--- src/rtl/bit_sync_down_counter.sv ---
// Loadable N-bit down counter with registered one-cycle terminal-count pulse.
// Optional periodic auto-reload is enabled by defining DOWN_COUNTER_RELOAD_EN.
module bit_sync_down_counter #(
  parameter int N = 4
) (
  input  logic         CLK,
  input  logic         EN,
  input  logic         LOAD,
  input  logic [N-1:0] D,
  input  logic         CE,
`ifdef DOWN_COUNTER_RELOAD_EN
  input  logic         RELOAD,
`endif
  output logic [N-1:0] Q,
  output logic         TC,
  output logic         BUSY
);

  typedef enum logic {IDLE = 1'b0, RUN = 1'b1} state_t;

  state_t       state, state_nxt;
  logic [N-1:0] cnt, cnt_nxt;
  logic [N-1:0] rld, rld_nxt;
  logic         tc, tc_nxt;
  logic         reload_active;

`ifdef DOWN_COUNTER_RELOAD_EN
  assign reload_active = RELOAD;
`else
  assign reload_active = 1'b0;
`endif

  always_ff @(posedge CLK or negedge EN) begin
    if (!EN) begin
      state <= IDLE;
      cnt   <= '0;
      rld   <= '0;
      tc    <= 1'b0;
    end else begin
      state <= state_nxt;
      cnt   <= cnt_nxt;
      rld   <= rld_nxt;
      tc    <= tc_nxt;
    end
  end

  always_comb begin
    state_nxt = state;
    cnt_nxt   = cnt;
    rld_nxt   = rld;
    tc_nxt    = 1'b0;
    if (LOAD) begin
      // A zero load expires immediately instead of entering RUN.
      cnt_nxt = D;
      if (D != '0) begin
        rld_nxt   = D;
        state_nxt = RUN;
      end else begin
        tc_nxt    = 1'b1;
        state_nxt = IDLE;
      end
    end else if (state == RUN && CE) begin
      if (cnt > N'(1)) begin
        cnt_nxt = cnt - N'(1);
      end else begin
        // Expiry from 1; the <= 1 test also keeps a stray 0 from wrapping.
        tc_nxt = 1'b1;
        if (reload_active) begin
          cnt_nxt = rld;
        end else begin
          cnt_nxt   = '0;
          state_nxt = IDLE;
        end
      end
    end
  end

  assign Q    = cnt;
  assign TC   = tc;
  assign BUSY = (state == RUN);

endmodule
--- config.mk ---
export PLATFORM = ihp-sg13g2
export DESIGN_NAME = bit_sync_down_counter
export DESIGN_NICKNAME = d
export VERILOG_FILES = /design/src/rtl/bit_sync_down_counter.sv
export SDC_FILE = /design/constraint.sdc
export NUM_CORES = 1
export LEC_CHECK = 0
export BUFFER_PORTS_ARGS = -buffer_cell sg13g2_buf_2
export CAP_MARGIN = 15
export CORE_AREA = 18 18 81 84
export DETAILED_ROUTE_END_ITERATION = 10
export DIE_AREA = 0 0 99 102
export SLEW_MARGIN = 20
export SYNTH_ARGS = -nofsm -noshare
export SYNTH_HDL_FRONTEND = slang
export SYNTH_SLANG_ARGS = --single-unit
export TNS_END_PERCENT = 10
--- constraint.sdc ---
create_clock -name CLK -period 0.8 [get_ports CLK]
set_input_delay 0.08 -clock CLK [delete_from_list [all_inputs] [get_ports CLK]]
set_output_delay 0.08 -clock CLK [all_outputs]
set_load 0.01 [all_outputs]
==> summary.md <==
Cells with a size suffix above 1 make up 34.5% of the layout. The logs give 343 for the via count of the first global-routing pass and 294 µm² for the flip-flop and latch area. After layout, the worst path uses 90.6% of the clock period. Summed over all layers, the global routing overflow is 0. Synthesis handed over a netlist of 37 instances. Number of antenna violations at the first check in global routing: 0. After detailed routing, the number of remaining DRC violations is 0. The element type at the critical path end was a register. The tools report the kind of start point of the critical path as a register. For the sum of routed wire length over all layers, the log shows 1400 µm. The number of antenna diodes in the final layout is 0.

The number of buffer cells added on primary ports works out to 13. The total standard cell area after synthesis is 606 µm², and the number of warnings issued by yosys is 1. The die is 99 µm wide. Power spread over the standard cell area amounts to 925 mW/mm².

The floorplan step defined a die boundary enclosing 0.0101 mm². The ratio of routed vias to standard cells is 5.89, and the global-route wire length before repair is 2080 µm. The final number of max-transition violations is 0.

For this configuration, the core starts out at a cell density of 15.1%. The region available for standard cell placement spans 0.00401 mm². The start-to-end type of the worst setup path was reg -> reg.

The run gives 14 as the top-level I/O count. The run gives 0 as the number of max-fanout violations in the final report. Averaged over all synthesized cells, the footprint is 16.4 µm². The run gives 1.38 GHz as the maximum operating frequency. TritonCTS sink count: 6. From bottom edge to top edge, the die measures 102 µm.

The routed layout has 324 vias. The combinational cell fraction of total power is 15.5%, and the hold violation total from the final report is 0. TritonCTS built the clock tree. The hold buffer count at cts was 0; the quantity of gates resized following cts was 0. Net count reported at finish: 65. The sum of negative setup slack was 0 ns; the post-synthesis sequential area ratio was 48.5%. The flow ran to the end, and the final reports show no timing, DRC or antenna violations. Final period demand of the worst path: 0.725 ns. Along the worst path, the maximum fanout reaches 5.

The logs give 0 for the count of endpoints failing setup in the final report and 18.9% for the fraction of the core area covered by cells at the end of the flow. Counting tap cells, the placed design contains a total of 52 instances. The routed length per placed instance is 25.5 µm, and the number of synthesized register bits is 6. The congestion estimate from routability-driven global placement came to 0.496. The worst-margin pin slew was 0.162 ns; the worst-case vdd ir drop was 4.15 mV. The number of clock buffers added by TritonCTS is 3.

Headroom to the max-slew limit came out at 93.5%. In the final layout, the multi-input gates occupy 287 µm². From synthesis to final layout, the design area changed by 25.1%. The standard-cell row count was 17; the data arrival at the endpoint of the critical path was 0.75 ns. The count of buffers added by post-CTS timing repair for setup is 0, and the post-route clock skew is 0.00477 ns.

Clock-pin slew was measured on the worst setup and hold paths at 0.04 ns. The violation count after the first detailed-route iteration was 20; the sequential share of power was 64.3%. Per report_power, the clock group accounts for 20.1% of the total. Max-cap violations in this run came to 0.

The logs give 206 nW for the leakage power and 0.15 ns for the source-to-sink clock delay at the later pin of the worst-skew pair. The tools report the aggregate global-route resource usage as 2.05%. After legalization and detailed placement, the total HPWL measured 1170 µm. The largest net degree at the start of global routing is 9, and the level count of the clock H-tree is 1.

Summed over all nets, the switching power comes to 0.141 mW. Across the placement rows, the number of tap cells is 0. The number of non-filler instances in the completed layout was 55; the worst-case clock buffer depth was 2. The classification of the worst-slack hold path is in -> reg.

Setup repair after global routing left no endpoint under its margin. Of the total power, the share spent switching nets is 20.0%. The detail route stage leaves a number of antenna-violating nets equal to 0.

The tools report the clock root buffer as buf_2. Internal power comes to 0.561 mW. The run gives 4 as the number of iterations in the first detailed-routing pass.

The number of nets in the synthesized netlist is 45. The number of filler cells placed in the layout is 290. The run gives 20 as the number of different library cells in the post-synthesis netlist. For the worst setup path, the data required time is 0.83 ns.
-- path summary, 6_finish.rpt --
kind                            startpoint   end  slack (ns)  cells past startpoint
max in group asynchronous               EN  Q[3]        0.61                      1
worst max-delay path                  Q[1]  Q[2]        0.07                      3
worst max register to register        Q[1]  Q[2]        0.07                      3
worst min-delay path                  D[3]  Q[3]        0.12                      3
worst min register to register        Q[3]  Q[3]        0.34                      2
min in group asynchronous               EN  Q[0]        0.16                      1
-- power by group through the flow --
| stage | Clock, mW | Combinational (mW) | Sequential (mW) |
|---|---|---|---|
| final | 0.141 | 0.109 | 0.451 |
| after CTS | 0.146 | 0.110 | 0.451 |
| after global placement | 0 | 0.108 | 0.453 |
| after global routing | 0.159 | 0.120 | 0.454 |
| after floorplan | 0 | 0.0508 | 0.458 |
| after detailed placement | 0 | 0.109 | 0.456 |
-- cell families (layout without fill, tap and decap cells) --
family / count (synthesis) / in the layout / synth area share, %
simple gates: 21 / 21 / 36.2
compound gates: 7 / 7 / 11.1
flops: 6 / 6 / 48.5
buf+inv: 3 / 21 / 4.19
-- worst max-delay path, stage by stage, from the launching register on --
cell and delay [ns]:
dfrbpq_1 0.21, or2_2 0.16, or4_1 0.19, nand3_1 0.04
-- placed cells by master, fill, tap and decap left out, drive strengths merged, types with 3 or more instances in the layout --
| cell | instances |
|---|---|
| nand3b | 3 |
| dfrbpq | 6 |
| or2 | 4 |
| a21oi | 3 |
| buf | 19 |
| nor3 | 3 |
| nand2 | 3 |
-- per-layer routing --
metal	track usage, %	up-vias	wire (µm)
Metal1	-	171	-
Metal2	4.37	145	677
Metal3	3.86	5	701
Metal4	0	3	14
Metal5	0	-	6
-- metrics by stage --
stage / power, mW / worst slack [ns] / hold WS [ns] / instance area, µm²
2_1_floorplan: 0.509 / 0.108 / 0.177 / 606
3_3_place_gp: 0.561 / 0.102 / 0.270 / 731
3_5_place_dp: 0.565 / 0.0960 / 0.271 / 731
4_1_cts: 0.708 / 0.0797 / 0.114 / 758
5_1_grt: 0.733 / 0.0364 / 0.107 / 758
6_report: 0.702 / 0.0748 / 0.118 / 758
-- synthesized netlist by cell type (all sizes together) --
cell	number	area (µm²)
a21oi	3	27.2
a22oi	2	21.7
and3	1	12.7
buf	1	14.5
dfrbpq	6	294
inv	2	10.9
nand2	3	25.4
nand2b	2	18.1
nand3	1	9.07
nand3b	3	38.1
nor2	1	7.26
nor2b	1	9.07
nor3	3	34.5
o21ai	2	18.1
or2	4	38.1
or3	1	12.7
or4	1	14.5
-- area by class of cell --
| cell class | instances | share of cell area [%] |
|---|---|---|
| clock buffers | 3 | 3.59 |
| flip-flops and latches | 6 | 38.8 |
| multi-input cells | 28 | 37.8 |
| inverters | 2 | 1.44 |
| repair buffers | 16 | 18.4 |
-- registers in the layout (all words and copies together), names as in the netlist --
name	count
TC	1
BUSY	1
Q	4
No activity file was read; power rests on OpenSTA's default activity.
